===== src/rtl/uart_pkg.sv =====
// Shared UART definitions: receiver state encoding, bit-period helper, frame width.
// Used by both the RxD receiver and the TxD transmitter.
package uart_pkg;

    localparam int DATA_BITS = 8;

    typedef enum logic [2:0] {
        IDLE,
        START,
        DATA,
        PARITY,
        STOP
    } rx_state_t;

    function automatic int clks_per_bit(input int clk_freq, input int baud_rate);
        return clk_freq / baud_rate;
    endfunction

endpackage


===== src/rtl/uart_sync2.sv =====
// Two-flop synchroniser for an asynchronous single-bit input; both flops reset to 1
// so an idle-high line never shows a false edge on reset release.
module uart_sync2
    import uart_pkg::*;
(
    input  logic clk,
    input  logic rst,
    input  logic d,
    output logic q
);

    logic meta_p0;

    always_ff @(posedge clk or posedge rst) begin
        if (rst) begin
            meta_p0 <= 1'b1;
            q       <= 1'b1;
        end else begin
            meta_p0 <= d;
            q       <= meta_p0;
        end
    end

endmodule


===== src/rtl/uart_rxd.sv =====
// UART receiver, 8N1 LSB first, mid-bit sampling with one-cycle valid/error strobes.
// Define UART_RX_PARITY_EN to add a parity bit (PARITY_ODD selects odd parity).
module uart_rxd
    import uart_pkg::*;
#(
    parameter int CLK_FREQ  = 50_000_000,
    parameter int BAUD_RATE = 115_200
`ifdef UART_RX_PARITY_EN
    ,
    parameter bit PARITY_ODD = 1'b0
`endif
) (
    input  logic       iCLOCK,
    input  logic       iNRESET,
    input  logic       iRX,
    output logic [7:0] oRXDATA,
    output logic       oRXVALID,
    output logic       oRXBUSY,
    output logic       oRXERR
);

    localparam int CLKS_PER_BIT = clks_per_bit(CLK_FREQ, BAUD_RATE);
    localparam int CNT_W        = $clog2(CLKS_PER_BIT);
    localparam int IDX_W        = $clog2(DATA_BITS);

    localparam logic [CNT_W-1:0] CNT_HALF = CNT_W'(CLKS_PER_BIT / 2 - 1);
    localparam logic [CNT_W-1:0] CNT_FULL = CNT_W'(CLKS_PER_BIT - 1);
    localparam logic [IDX_W-1:0] IDX_LAST = IDX_W'(DATA_BITS - 1);

    logic                 rst;
    logic                 rx_s;
    logic                 rx_d;
    logic                 fall;
    rx_state_t            state;
    rx_state_t            state_nxt;
    logic [CNT_W-1:0]     bit_cnt;
    logic [IDX_W-1:0]     idx;
    logic [DATA_BITS-1:0] shift;
    logic                 cnt_clr;
    logic                 data_smp;
    logic                 stop_smp;
    logic                 busy_nxt;
    logic                 par_bad;

    // Reset asserts immediately but releases two clocks later, in step with iCLOCK.
    uart_sync2 u_rst_sync (
        .clk (iCLOCK),
        .rst (iNRESET),
        .d   (1'b0),
        .q   (rst)
    );

    uart_sync2 u_rx_sync (
        .clk (iCLOCK),
        .rst (rst),
        .d   (iRX),
        .q   (rx_s)
    );

    assign fall = rx_d & ~rx_s;

    always_ff @(posedge iCLOCK or posedge rst) begin
        if (rst) begin
            state   <= IDLE;
            rx_d    <= 1'b1;
            bit_cnt <= '0;
            idx     <= '0;
        end else begin
            state <= state_nxt;
            rx_d  <= rx_s;
            if (cnt_clr || state == IDLE) begin
                bit_cnt <= '0;
            end else begin
                bit_cnt <= bit_cnt + CNT_W'(1);
            end
            if (state == START) begin
                idx <= '0;
            end else if (data_smp) begin
                idx <= idx + IDX_W'(1);
            end
        end
    end

`ifdef UART_RX_PARITY_EN
    logic par_smp;
`endif

    always_comb begin
        state_nxt = state;
        cnt_clr   = 1'b0;
        data_smp  = 1'b0;
        stop_smp  = 1'b0;
        busy_nxt  = oRXBUSY;
`ifdef UART_RX_PARITY_EN
        par_smp   = 1'b0;
`endif
        case (state)
            IDLE: begin
                if (fall) begin
                    state_nxt = START;
                    cnt_clr   = 1'b1;
                    busy_nxt  = 1'b1;
                end
            end
            START: begin
                if (bit_cnt == CNT_HALF) begin
                    if (rx_s) begin
                        state_nxt = IDLE;
                        busy_nxt  = 1'b0;
                    end else begin
                        state_nxt = DATA;
                        cnt_clr   = 1'b1;
                    end
                end
            end
            DATA: begin
                if (bit_cnt == CNT_FULL) begin
                    data_smp = 1'b1;
                    cnt_clr  = 1'b1;
                    if (idx == IDX_LAST) begin
`ifdef UART_RX_PARITY_EN
                        state_nxt = PARITY;
`else
                        state_nxt = STOP;
`endif
                    end
                end
            end
`ifdef UART_RX_PARITY_EN
            PARITY: begin
                if (bit_cnt == CNT_FULL) begin
                    par_smp   = 1'b1;
                    cnt_clr   = 1'b1;
                    state_nxt = STOP;
                end
            end
`endif
            STOP: begin
                if (bit_cnt == CNT_FULL) begin
                    stop_smp  = 1'b1;
                    cnt_clr   = 1'b1;
                    busy_nxt  = 1'b0;
                    state_nxt = IDLE;
                end
            end
            default: begin
                state_nxt = IDLE;
                busy_nxt  = 1'b0;
            end
        endcase
    end

    // Data-path shift register: no reset, only ever read after a full frame.
    always_ff @(posedge iCLOCK) begin
        if (data_smp) begin
            shift[idx] <= rx_s;
        end
    end

`ifdef UART_RX_PARITY_EN
    always_ff @(posedge iCLOCK or posedge rst) begin
        if (rst) begin
            par_bad <= 1'b0;
        end else if (par_smp) begin
            par_bad <= ((^shift) ^ rx_s) != PARITY_ODD;
        end
    end
`else
    assign par_bad = 1'b0;
`endif

    always_ff @(posedge iCLOCK or posedge rst) begin
        if (rst) begin
            oRXDATA  <= 8'h00;
            oRXVALID <= 1'b0;
            oRXERR   <= 1'b0;
            oRXBUSY  <= 1'b0;
        end else begin
            oRXVALID <= 1'b0;
            oRXERR   <= 1'b0;
            oRXBUSY  <= busy_nxt;
            if (stop_smp) begin
                if (rx_s && !par_bad) begin
                    oRXDATA  <= shift;
                    oRXVALID <= 1'b1;
                end else begin
                    oRXERR <= 1'b1;
                end
            end
        end
    end

endmodule


===== config.mk =====
export PLATFORM = ihp-sg13g2
export DESIGN_NAME = uart_rxd
export DESIGN_NICKNAME = d
export VERILOG_FILES = /design/src/rtl/uart_pkg.sv /design/src/rtl/uart_sync2.sv /design/src/rtl/uart_rxd.sv
export SDC_FILE = /design/constraint.sdc
export NUM_CORES = 1
export LEC_CHECK = 0
export ABC_AREA = 1
export BUFFER_PORTS_ARGS = -buffer_cell sg13g2_buf_2
export CORE_MARGIN = 20
export CORE_UTILIZATION = 58
export CTS_CLUSTER_SIZE = 4
export DETAILED_ROUTE_END_ITERATION = 10
export PLACE_DENSITY_LB_ADDON = 0.25
export SKIP_LAST_GASP = 1
export SYNTH_ARGS = -nofsm -noshare
export SYNTH_HDL_FRONTEND = slang
export SYNTH_SLANG_ARGS = --single-unit

===== constraint.sdc =====
create_clock -name iCLOCK -period 1.2 [get_ports iCLOCK]
set_input_delay 0.12 -clock iCLOCK [delete_from_list [all_inputs] [get_ports iCLOCK]]
set_output_delay 0.12 -clock iCLOCK [all_outputs]
set_load 0.01 [all_outputs]

==> impl_results.md, run 1 <==
* CTS Sinks at 39
* DR iter-0 viols at 55
* CP delay by family, top: simple AND/OR/NAND/NOR gates
* Die width at approximately 110 µm
* Max FO, Critical Path at 3
* WP buf/inv at 3
* Status: finished clean
* Antenna violations before repair at 0
* Cell Pwr Density at between 700 and 800 nW/µm²
* Net Sw Frac at roughly a fifth
* RD Place Congestion at 0.457
* Critical path required time at approximately 1.3 ns
* CTS max path bufs at 2
* Hold slack at about 0.12 ns
* Relative slew margins at ~91%
* # IOs at 14
* Combinational share of power at 13.3%
* Pwr Total at between 2 and 3 mW
* Pin count of the biggest net entering global routing at 9
* Total grt overflow at 0
* Core area at approximately 5300 µm²
* Mean Syn Cell Area at 17.3 µm²
* Crit start category: flip-flop
* Synth area leader: dfrbpq_1
* H-tree depth at 3
* Netlist cell types at 24
* Final WS setup at ~0.11 ns
* Crit share post-route at 91.0%
* Die ar. at roughly 13,000 µm²
* Final setup vio count at 0
* Wirelength per Cell at just under 20 µm
* Critical path capture point type: flip-flop
* Antenna cells at 0
* Num CTS Buffers at 9
* Global-route wire length before repair at 7600 µm
* Final wirelength at approximately 4600 µm
* Fillers at approximately 260
* Tapcell Cnt at 0
* Clock period minus final worst setup slack at between 1 and 1.5 ns
* Critical path class: flip-flop to flip-flop
* Max-fanout violation count at 0
* Ys flop type: dfrbpq_1
* Worst hold path class: input pin to async pin
* Post-Place Cells at between 200 and 250
* GRT Overall Usage at 5.45%
* Max IR drop VDD at about 8.4 mV
* Pre-CTS setup slack at approximately 0.097 ns
* DP Area at 3460 µm²
* Reg clk slew, reported paths at around 0.040 ns
* Detail-routed via count per cell at between 5 and 6
* Pleak at about 120 nW
* HPWL Detailed at roughly 3400 µm
* Pint at approximately 2.3 mW
* Yosys top cell area share at 59.0%
* CTS Root Cell: buf_4
* Cell Rows at 19
* Post-synth top cells: dfrbpq_1 (39), nand2_1 (32), nor2_1 (24)
* Fmax at between 0.9 and 1 GHz
* Largest family of logic cells by synthesized area: simple AND/OR/NAND/NOR gates
* Register bit total from synthesis at 39
* Register area share after synthesis at approximately three fifths
* Clock Skews at 0.00418 ns
* Post-synthesis mux area share at ~3.9%
* Final hold violations at 0
* Vias at about 1.3k
* Post-synthesis compound-gate area fraction at approximately 3.8%
* Final std cells w/o fill at approximately 230
* Synth Instances at ~190
* YS warnings at 1
* Leading cell type by number of instances after synthesis: dfrbpq_1
* Clk network pwr share at between 10% and 20%
* Worst-margin pin slew at 0.224 ns
* Crit path top cell by count: buf_2
* Vias in the first global route at approximately 1.3k
* DRC violations left at 0
* Nets at 235
* WP data arrival at approximately 1.2 ns
* CP Cell Sequence: inv_4 -> nand2_2 -> nor2_2 -> nand3_1 -> buf_2 -> nor3_2 -> buf_2 -> nand2_1 -> a21oi_1
* Share of cells above drive strength 1 at around a fifth
* XOR/XNOR share of the synthesized area at 2.69%
* Simple-gate share of the synthesized area at 24.6%
* I/O Buffers at 13
* Max cap viols at 0
* Pins Over Slew Limit at 0
* DRT antenna net count at 0
* Layout Area Growth over Synthesis at 13.1%
* Net load switching power at ~0.57 mW
* Seq pwr share at between 60% and 70%
* DRT Pass-1 Iters at 4
* Post-synthesis cell area at about 3200 µm²
* Design Area, Final at approximately 3700 µm²
* CTS tree: done
* Crit path max-delay cell type: dfrbpq_1
* Crit-path max cell delay at 0.22 ns
* Initial core utilization at about three fifths
* Die height at around 110 µm
* Worst R2R Setup Slack at ~0.11 ns
* Clock Latency Late Sink at approximately 0.22 ns
* Top cells by area, synth: dfrbpq_1 (59%), nand2_1 (7.2%), nor2_1 (5.4%), mux2_1 (3.9%), inv_1 (3.7%)
-- final cells by class --
cell class | instances | area (µm²) | share of cell area [%]
clock buffer | 9 | 131 | 3.57
inverter | 25 | 149 | 4.06
sequential | 39 | 1910 | 52.2
multi-input combinational | 119 | 1140 | 31.2
tie | 9 | 65.3 | 1.78
timing repair buffer | 29 | 258 | 7.04
clock inverter | 1 | 5.44 | 0.149
-- stage by stage --
step | util [%] | setup TNS (ns)
2_1_floorplan | - | 0
3_3_place_gp | 64.7 | 0
3_5_place_dp | 64.7 | 0
4_1_cts | 67.5 | 0
5_1_grt | 68.5 | -0.00145
6_report | 68.5 | 0
-- timing repair --
| item | CTS | global route |
|---|---|---|
| hold buffers | 1 | 0 |
| setup endpoints to repair | 0 | 12 |
| endpoints found under the hold margin | 1 | 0 |
| setup buffers | 0 | 5 |
| gates resized for setup | 0 | 5 |
-- routing by layer --
| metal | global-route usage (%) | routed length (µm) |
|---|---|---|
| Metal5 | 0 | 13 |
| Metal2 | 13.9 | 2470 |
| Metal3 | 8.55 | 2000 |
| Metal4 | 0 | 91 |
-- worst register-to-register path, delay by kind of cell (launching register included) --
| family | cells | stage delay, ns |
|---|---|---|
| AND/OR/NAND/NOR | 5 | 0.38 |
| flip-flops | 1 | 0.22 |
| buffers and inverters | 3 | 0.27 |
| AO/OA/AOI/OAI | 1 | 0.08 |
-- power by group through the flow --
stage	clock network (mW)	registers, mW	logic (mW)
detailed placement	0	1.93	0.350
global placement	0	1.92	0.331
global route	0.616	1.92	0.428
floorplan	0	1.93	0.252
CTS	0.567	1.91	0.358
finish	0.548	1.91	0.378
-- cells in the final DEF (no fill, tap or decap) --
cell           instances
a21o_1                 1
a21oi_1                5
a21oi_2                1
and2_1                 1
buf_1                 10
buf_2                 17
buf_4                 10
dfrbpq_1              38
dfrbpq_2               1
dlygate4sd3_1          1
inv_1                 23
inv_2                  1
inv_4                  2
mux2_1                 7
nand2_1               32
nand2_2                5
nand2b_1               1
nand3_1               13
nand4_1                4
nor2_1                23
nor2_2                 4
nor2b_2                1
nor3_1                 5
nor3_2                 4
o21ai_1                6
tiehi                  9
xnor2_1                6
-- cell families after synthesis --
| group | Yosys count |
|---|---|
| flops | 39 |
| other cells | 1 |
| buf+inv | 28 |
| xor+xnor | 6 |
| compound gates | 13 |
| mux | 7 |
| simple gates | 93 |
-- state kept, by name, summed over array words and instances (netlist names) --
register	flops
idx	3
state	3
bit_cnt	9
u_rx_sync.meta_p0	1
oRXERR	1
u_rx_sync.q	1
u_rst_sync.q	1
oRXBUSY	1
u_rst_sync.meta_p0	1
shift	8
oRXVALID	1
oRXDATA	8
rx_d	1
-- path summary, 6_finish.rpt --
kind | start | cells past startpoint | endpoint
worst max-delay path | bit_cnt[6] | 9 | idx[2]
worst min-delay path | iNRESET | 2 | u_rst_sync.meta_p0
worst max register to register | bit_cnt[6] | 9 | idx[2]
worst min register to register | u_rx_sync.meta_p0 | 0 | u_rx_sync.q
max in group asynchronous | u_rst_sync.q | 1 | oRXDATA[1]
min in group iCLOCK | u_rx_sync.meta_p0 | 0 | u_rx_sync.q
Power figures use the tool's default switching activity.
==> inputs of run 2 (changes only) <==
--- a/config.mk
+++ b/config.mk
@@ -7,8 +7,10 @@
 export LEC_CHECK = 0
 export ABC_AREA = 1
 export BUFFER_PORTS_ARGS = -buffer_cell sg13g2_buf_2
+export CELL_PAD_IN_SITES_DETAIL_PLACEMENT = 1
+export CELL_PAD_IN_SITES_GLOBAL_PLACEMENT = 1
 export CORE_MARGIN = 20
-export CORE_UTILIZATION = 58
+export CORE_UTILIZATION = 47
 export CTS_CLUSTER_SIZE = 4
 export DETAILED_ROUTE_END_ITERATION = 10
 export PLACE_DENSITY_LB_ADDON = 0.25
==> run 2 against run 1 <==
Against the previous run: worst hold slack worse by 0.0064 ns; combinational power is 5% higher; non-clock buffer count is 2 higher; via count is 3.3% higher; largest cell class unchanged; first-iteration DRC count is 3.6% lower; final area is 1.2% higher; die area is 15% higher; flip-flop and latch count stayed put; routed wire length is 17% higher; clock skew is 0.00080 ns lower; clock-buffer cell count stayed put; power is 0.65% higher.
==> impl_results.md, run 2 (synthesized netlist as in run 1, its figures left out) <==
* Status: finished clean
* Net load switching power at between 0.5 and 0.6 mW
* Cell Pwr Density at about 770 nW/µm²
* Tapcell Cnt at 0
* Final setup vio count at 0
* Critical path capture point type: flip-flop
* Final hold violations at 0
* Total grt overflow at 0
* Core area at approximately 6600 µm²
* Clk network pwr share at 19.4%
* Fmax at just under 0.9 GHz
* Final WS setup at 0.0732 ns
* Max cap viols at 0
* Max FO, Critical Path at 3
* Worst hold path class: input pin to async pin
* Pin count of the biggest net entering global routing at 9
* RD Place Congestion at a little under 0.5
* Critical path required time at between 1 and 1.5 ns
* Clock Latency Late Sink at 0.22 ns
* DRT antenna net count at 0
* Clock Skews at approximately 0.0034 ns
* Vias in the first global route at about 1.4k
* DRT Pass-1 Iters at 4
* Initial core utilization at between 40% and 50%
* Crit start category: flip-flop
* Pint at 2.28 mW
* Antenna violations before repair at 0
* Final wirelength at 5340 µm
* Layout Area Growth over Synthesis at 14.4%
* Biggest register: bit_cnt
* Antenna cells at 0
* Reg clk slew, reported paths at ~0.040 ns
* CP startpoint: bit_cnt[8]
* Die height at 123 µm
* CTS max path bufs at 2
* Worst-margin pin slew at about 0.23 ns
* Pins Over Slew Limit at 0
* WP data arrival at 1.23 ns
* Combinational share of power at 13.8%
* Most frequent cells in the layout: dfrbpq_1 (38), nand2_1 (31), inv_1 (23), nor2_1 (23), buf_2 (17)
* RSZ-0062 raised after global routing: true
* Crit share post-route at 93.9%
* RR Startpoint: bit_cnt[8]
* DR iter-0 viols at 53
* Worst R2R Setup Slack at 0.07 ns
* Pleak at between 150 and 200 nW
* H-tree depth at 3
* GRT Overall Usage at under 10%
* # IOs at 14
* Seq pwr share at 66.8%
* Num CTS Buffers at 9
* HPWL Detailed at 4190 µm
* Regs by FF count: bit_cnt: 9 flops, oRXDATA: 8 flops, shift: 8 flops
* Wirelength per Cell at 22.9 µm
* Cell Rows at 21
* Global-route wire length before repair at 8670 µm
* DRC violations left at 0
* Die ar. at 15,100 µm²
* CTS Sinks at 39
* Share of cells above drive strength 1 at 21.0%
* Die width at about 120 µm
* Pre-CTS setup slack at about 0.011 ns
* I/O Buffers at 13
* Relative slew margins at about nine tenths
* Max IR drop VDD at 9.25 mV
* Clock period minus final worst setup slack at around 1.1 ns
* Setup TNS at 0 ns
* Net Sw Frac at between 20% and 30%
* Nets at around 240
* Hold slack at 0.112 ns
* Detail-routed via count per cell at between 5 and 6
* Pwr Total at 2.86 mW
* Max-fanout violation count at 0
* Critical path class: flip-flop to flip-flop
* Vias at around 1.3k
* CTS Root Cell: buf_4
* Most common cell after layout, fill and taps aside: dfrbpq_1
* CTS tree: done
* Max reg flops at 9
-- run 2: power groups by stage --
stage	Clock (mW)	Combinational, mW	Sequential, mW
floorplan	0	0.252	1.93
global placement	0	0.353	1.92
detailed placement	0	0.386	1.93
CTS	0.579	0.390	1.91
global route	0.630	0.451	1.91
finish	0.554	0.396	1.91
-- run 2: path summary, 6_finish.rpt --
kind,to,cells past startpoint
max in group asynchronous,bit_cnt[3],1
hold reg to reg,u_rx_sync.q,0
setup reg to reg,oRXBUSY,6
setup / recovery,oRXBUSY,6
hold / removal,u_rst_sync.meta_p0,2
min in group iCLOCK,u_rx_sync.q,0
-- run 2: critical path: stages (launching register included) --
cell      delay (ns)
dfrbpq_1        0.20
buf_1           0.09
nor3_1          0.11
nand3_1         0.19
a21oi_1         0.18
nand4_1         0.17
nand2_1         0.07
-- run 2: layout make-up --
cell class	count	area, µm²
fillers	449	2850
flip-flops and latches	39	1910
multi-input cells	119	1150
repair buffers	31	296
inverters	25	149
clock buffers	9	131
tie cells	9	65.3
clock inverters	1	5.44
-- run 2: what timing repair did --
| action | CTS | global route |
|---|---|---|
| setup endpoints to repair | 2 | 18 |
| resized for setup | 0 | 8 |
| pin swaps | 1 | 3 |
| setup buffers | 1 | 3 |
| hold endpoints to repair | 1 | 0 |
| hold buffers | 1 | 0 |
-- run 2: per-layer routing --
layer   share of wire (%)  up-vias  GRT usage (%)  wire length, µm
Metal3                 42       18           7.84             2270
Metal2                 55      604           13.0             2930
Metal1                  -      708              -                -
Metal5                  0        -              0                0
Metal4                2.6        0          0.246              138
-- run 2: through the flow --
stage | utilization, % | area (µm²) | cells
after floorplan | - | 3300 | 195
after global placement | 53.3 | 3490 | 218
after detailed placement | 53.3 | 3490 | 218
after CTS | 55.8 | 3660 | 230
after global routing | 56.5 | 3710 | 233
final | 56.5 | 3710 | 233
==> inputs of run 3 (changes only) <==
--- a/config.mk
+++ b/config.mk
@@ -13,7 +13,7 @@
 export CORE_UTILIZATION = 47
 export CTS_CLUSTER_SIZE = 4
 export DETAILED_ROUTE_END_ITERATION = 10
-export PLACE_DENSITY_LB_ADDON = 0.25
+export PLACE_DENSITY = 0.89
 export SKIP_LAST_GASP = 1
 export SYNTH_ARGS = -nofsm -noshare
 export SYNTH_HDL_FRONTEND = slang
==> run 3 against run 2 <==
Against the previous run: clock skew is 0.0022 ns higher; die area stayed put; fmax is 2.1% higher; highest routed layer unchanged; critical path type unchanged.
==> impl_results.md, run 3 (synthesized netlist as in run 1, its figures left out) <==
* Status: finished clean
* Clock period minus final worst setup slack at around 1.1 ns
* Detail-routed via count per cell at 5.60
* Final setup vio count at 0
* Die height at roughly 120 µm
* Max FO, Critical Path at 6
* CTS Root Cell: buf_4
* Wirelength per Cell at around 22 µm
* Pleak at around 170 nW
* DRT antenna net count at 0
* Nets at 234
* # IOs at 14
* Critical path required time at 1.31 ns
* Critical path capture point type: flip-flop
* CTS Sinks at 39
* Initial core utilization at just under 50%
* Antenna violations before repair at 0
* Final core occ at approximately 56%
* GRT Overall Usage at roughly 5.0%
* Tapcell Cnt at 0
* RD Place Congestion at ~0.49
* Most frequent cells in the layout: dfrbpq_1 (38), nand2_1 (32), nor2_1 (24), inv_1 (23), buf_2 (14)
* Worst hold path class: input pin to async pin
* Worst r2r dst: oRXDATA[6]
* Cell Rows at 21
* Worst-margin pin slew at roughly 0.23 ns
* CTS tree: done
* Relative slew margins at between 90% and 100%
* DRT Pass-1 Iters at 4
* Global-route wire length before repair at a little over 8000 µm
* Final hold violations at 0
* Die ar. at between 15,000 and 20,000 µm²
* Crit start category: flip-flop
* Num CTS Buffers at 9
* Vias in the first global route at around 1.3k
* Max IR drop VDD at 8.73 mV
* Core area at ~6600 µm²
* Worst R2R Setup Slack at 0.1 ns
* CTS max path bufs at 2
* RR Startpoint: bit_cnt[0]
* Max-fanout violation count at 0
* Clock Skews at around 0.0055 ns
* Die width at about 120 µm
* Worst r2r path cells at 8
* Pin count of the biggest net entering global routing at 9
* Max cap viols at 0
* Fmax at between 0.9 and 1 GHz
* Total grt overflow at 0
* DR iter-0 viols at a little under 60
* I/O Buffers at 13
* Clock Latency Late Sink at 0.23 ns
* Pwr Total at roughly 2.9 mW
* Final wirelength at approximately 5000 µm
* WP data arrival at 1.21 ns
* Crit share post-route at between 90% and 100%
* Max reg flops at 9
* DRC violations left at 0
* Antenna cells at 0
* Share of cells above drive strength 1 at approximately a fifth
* Layout Area Growth over Synthesis at 13.4%
* Reg clk slew, reported paths at roughly 0.040 ns
* Most common cell after layout, fill and taps aside: dfrbpq_1
* Regs by FF count: bit_cnt: 9 flops, oRXDATA: 8 flops, shift: 8 flops
* H-tree depth at 3
* HPWL Detailed at roughly 3900 µm
* Critical path class: flip-flop to flip-flop
* Vias at 1,288
* Pins Over Slew Limit at 0
* Cell Pwr Density at 781 nW/µm²
* Biggest register: bit_cnt
## run 3: changes by cell type in the layout (fill, tap and decap cells not counted), sizes merged
| cell | delta |
|---|---|
| buf | -3 |
## run 3: area by class of cell
class	count	area [µm²]
clock buffer	9	131
clock inverter	1	5.44
fill	448	2880
inverter	25	149
multi-input combinational	119	1130
sequential	39	1910
tie	9	65.3
timing repair buffer	28	278
## run 3: routing by layer
metal	vias up	routed length [µm]	part of all wire [%]	GRT usage, %
Metal4	0	73	1.5	0
Metal1	707	-	-	-
Metal2	573	2850	57	13.9
Metal3	8	2090	42	6.88
Metal5	-	0	0	0
## run 3: what timing repair did
action | CTS | global route
cloned | 0 | 0
resized for setup | 0 | 2
setup buffers | 1 | 1
setup endpoints to repair | 1 | 22
hold buffers | 1 | 0
endpoints found under the hold margin | 1 | 0
pin swaps | 1 | 1
## run 3: how the worst max path moves through the flow
stage / startpoint / to / slack (ns) / cells past startpoint
after floorplan: bit_cnt[0] / oRXDATA[0] / 0.21 / 7
after global placement: bit_cnt[0] / oRXDATA[1] / 0.09 / 7
after detailed placement: bit_cnt[0] / shift[5] / 0.01 / 7
after CTS: bit_cnt[0] / oRXDATA[6] / 0.01 / 7
after global routing: bit_cnt[0] / bit_cnt[8] / -0.03 / 8
final: bit_cnt[0] / oRXDATA[6] / 0.1 / 8
## run 3: worst max-delay path, cell delays in order (launching register included)
cell      delay [ns]
dfrbpq_1        0.24
nand2_2         0.08
nor2_2          0.06
nand3_1         0.08
buf_4           0.10
nor2b_2         0.08
nand2_2         0.06
buf_1           0.13
mux2_1          0.16
## run 3: metrics by stage
step	cells	hold WS [ns]	instance area [µm²]	TNS [ns]	setup slack, ns
after floorplan	195	0.171	3300	0	0.214
after global placement	217	0.185	3480	0	0.0918
after detailed placement	217	0.185	3480	0	0.0121
after CTS	229	0.0990	3650	0	0.0128
after global routing	230	0.0820	3670	-0.0328	-0.0328
final	230	0.107	3670	0	0.0966
## run 3: power by group
part           switching [mW]  total (mW)  internal (mW)
combinational           0.232       0.401          0.170
clock                   0.279       0.556          0.277
sequential             0.0609        1.91           1.85
total                   0.572        2.87           2.30
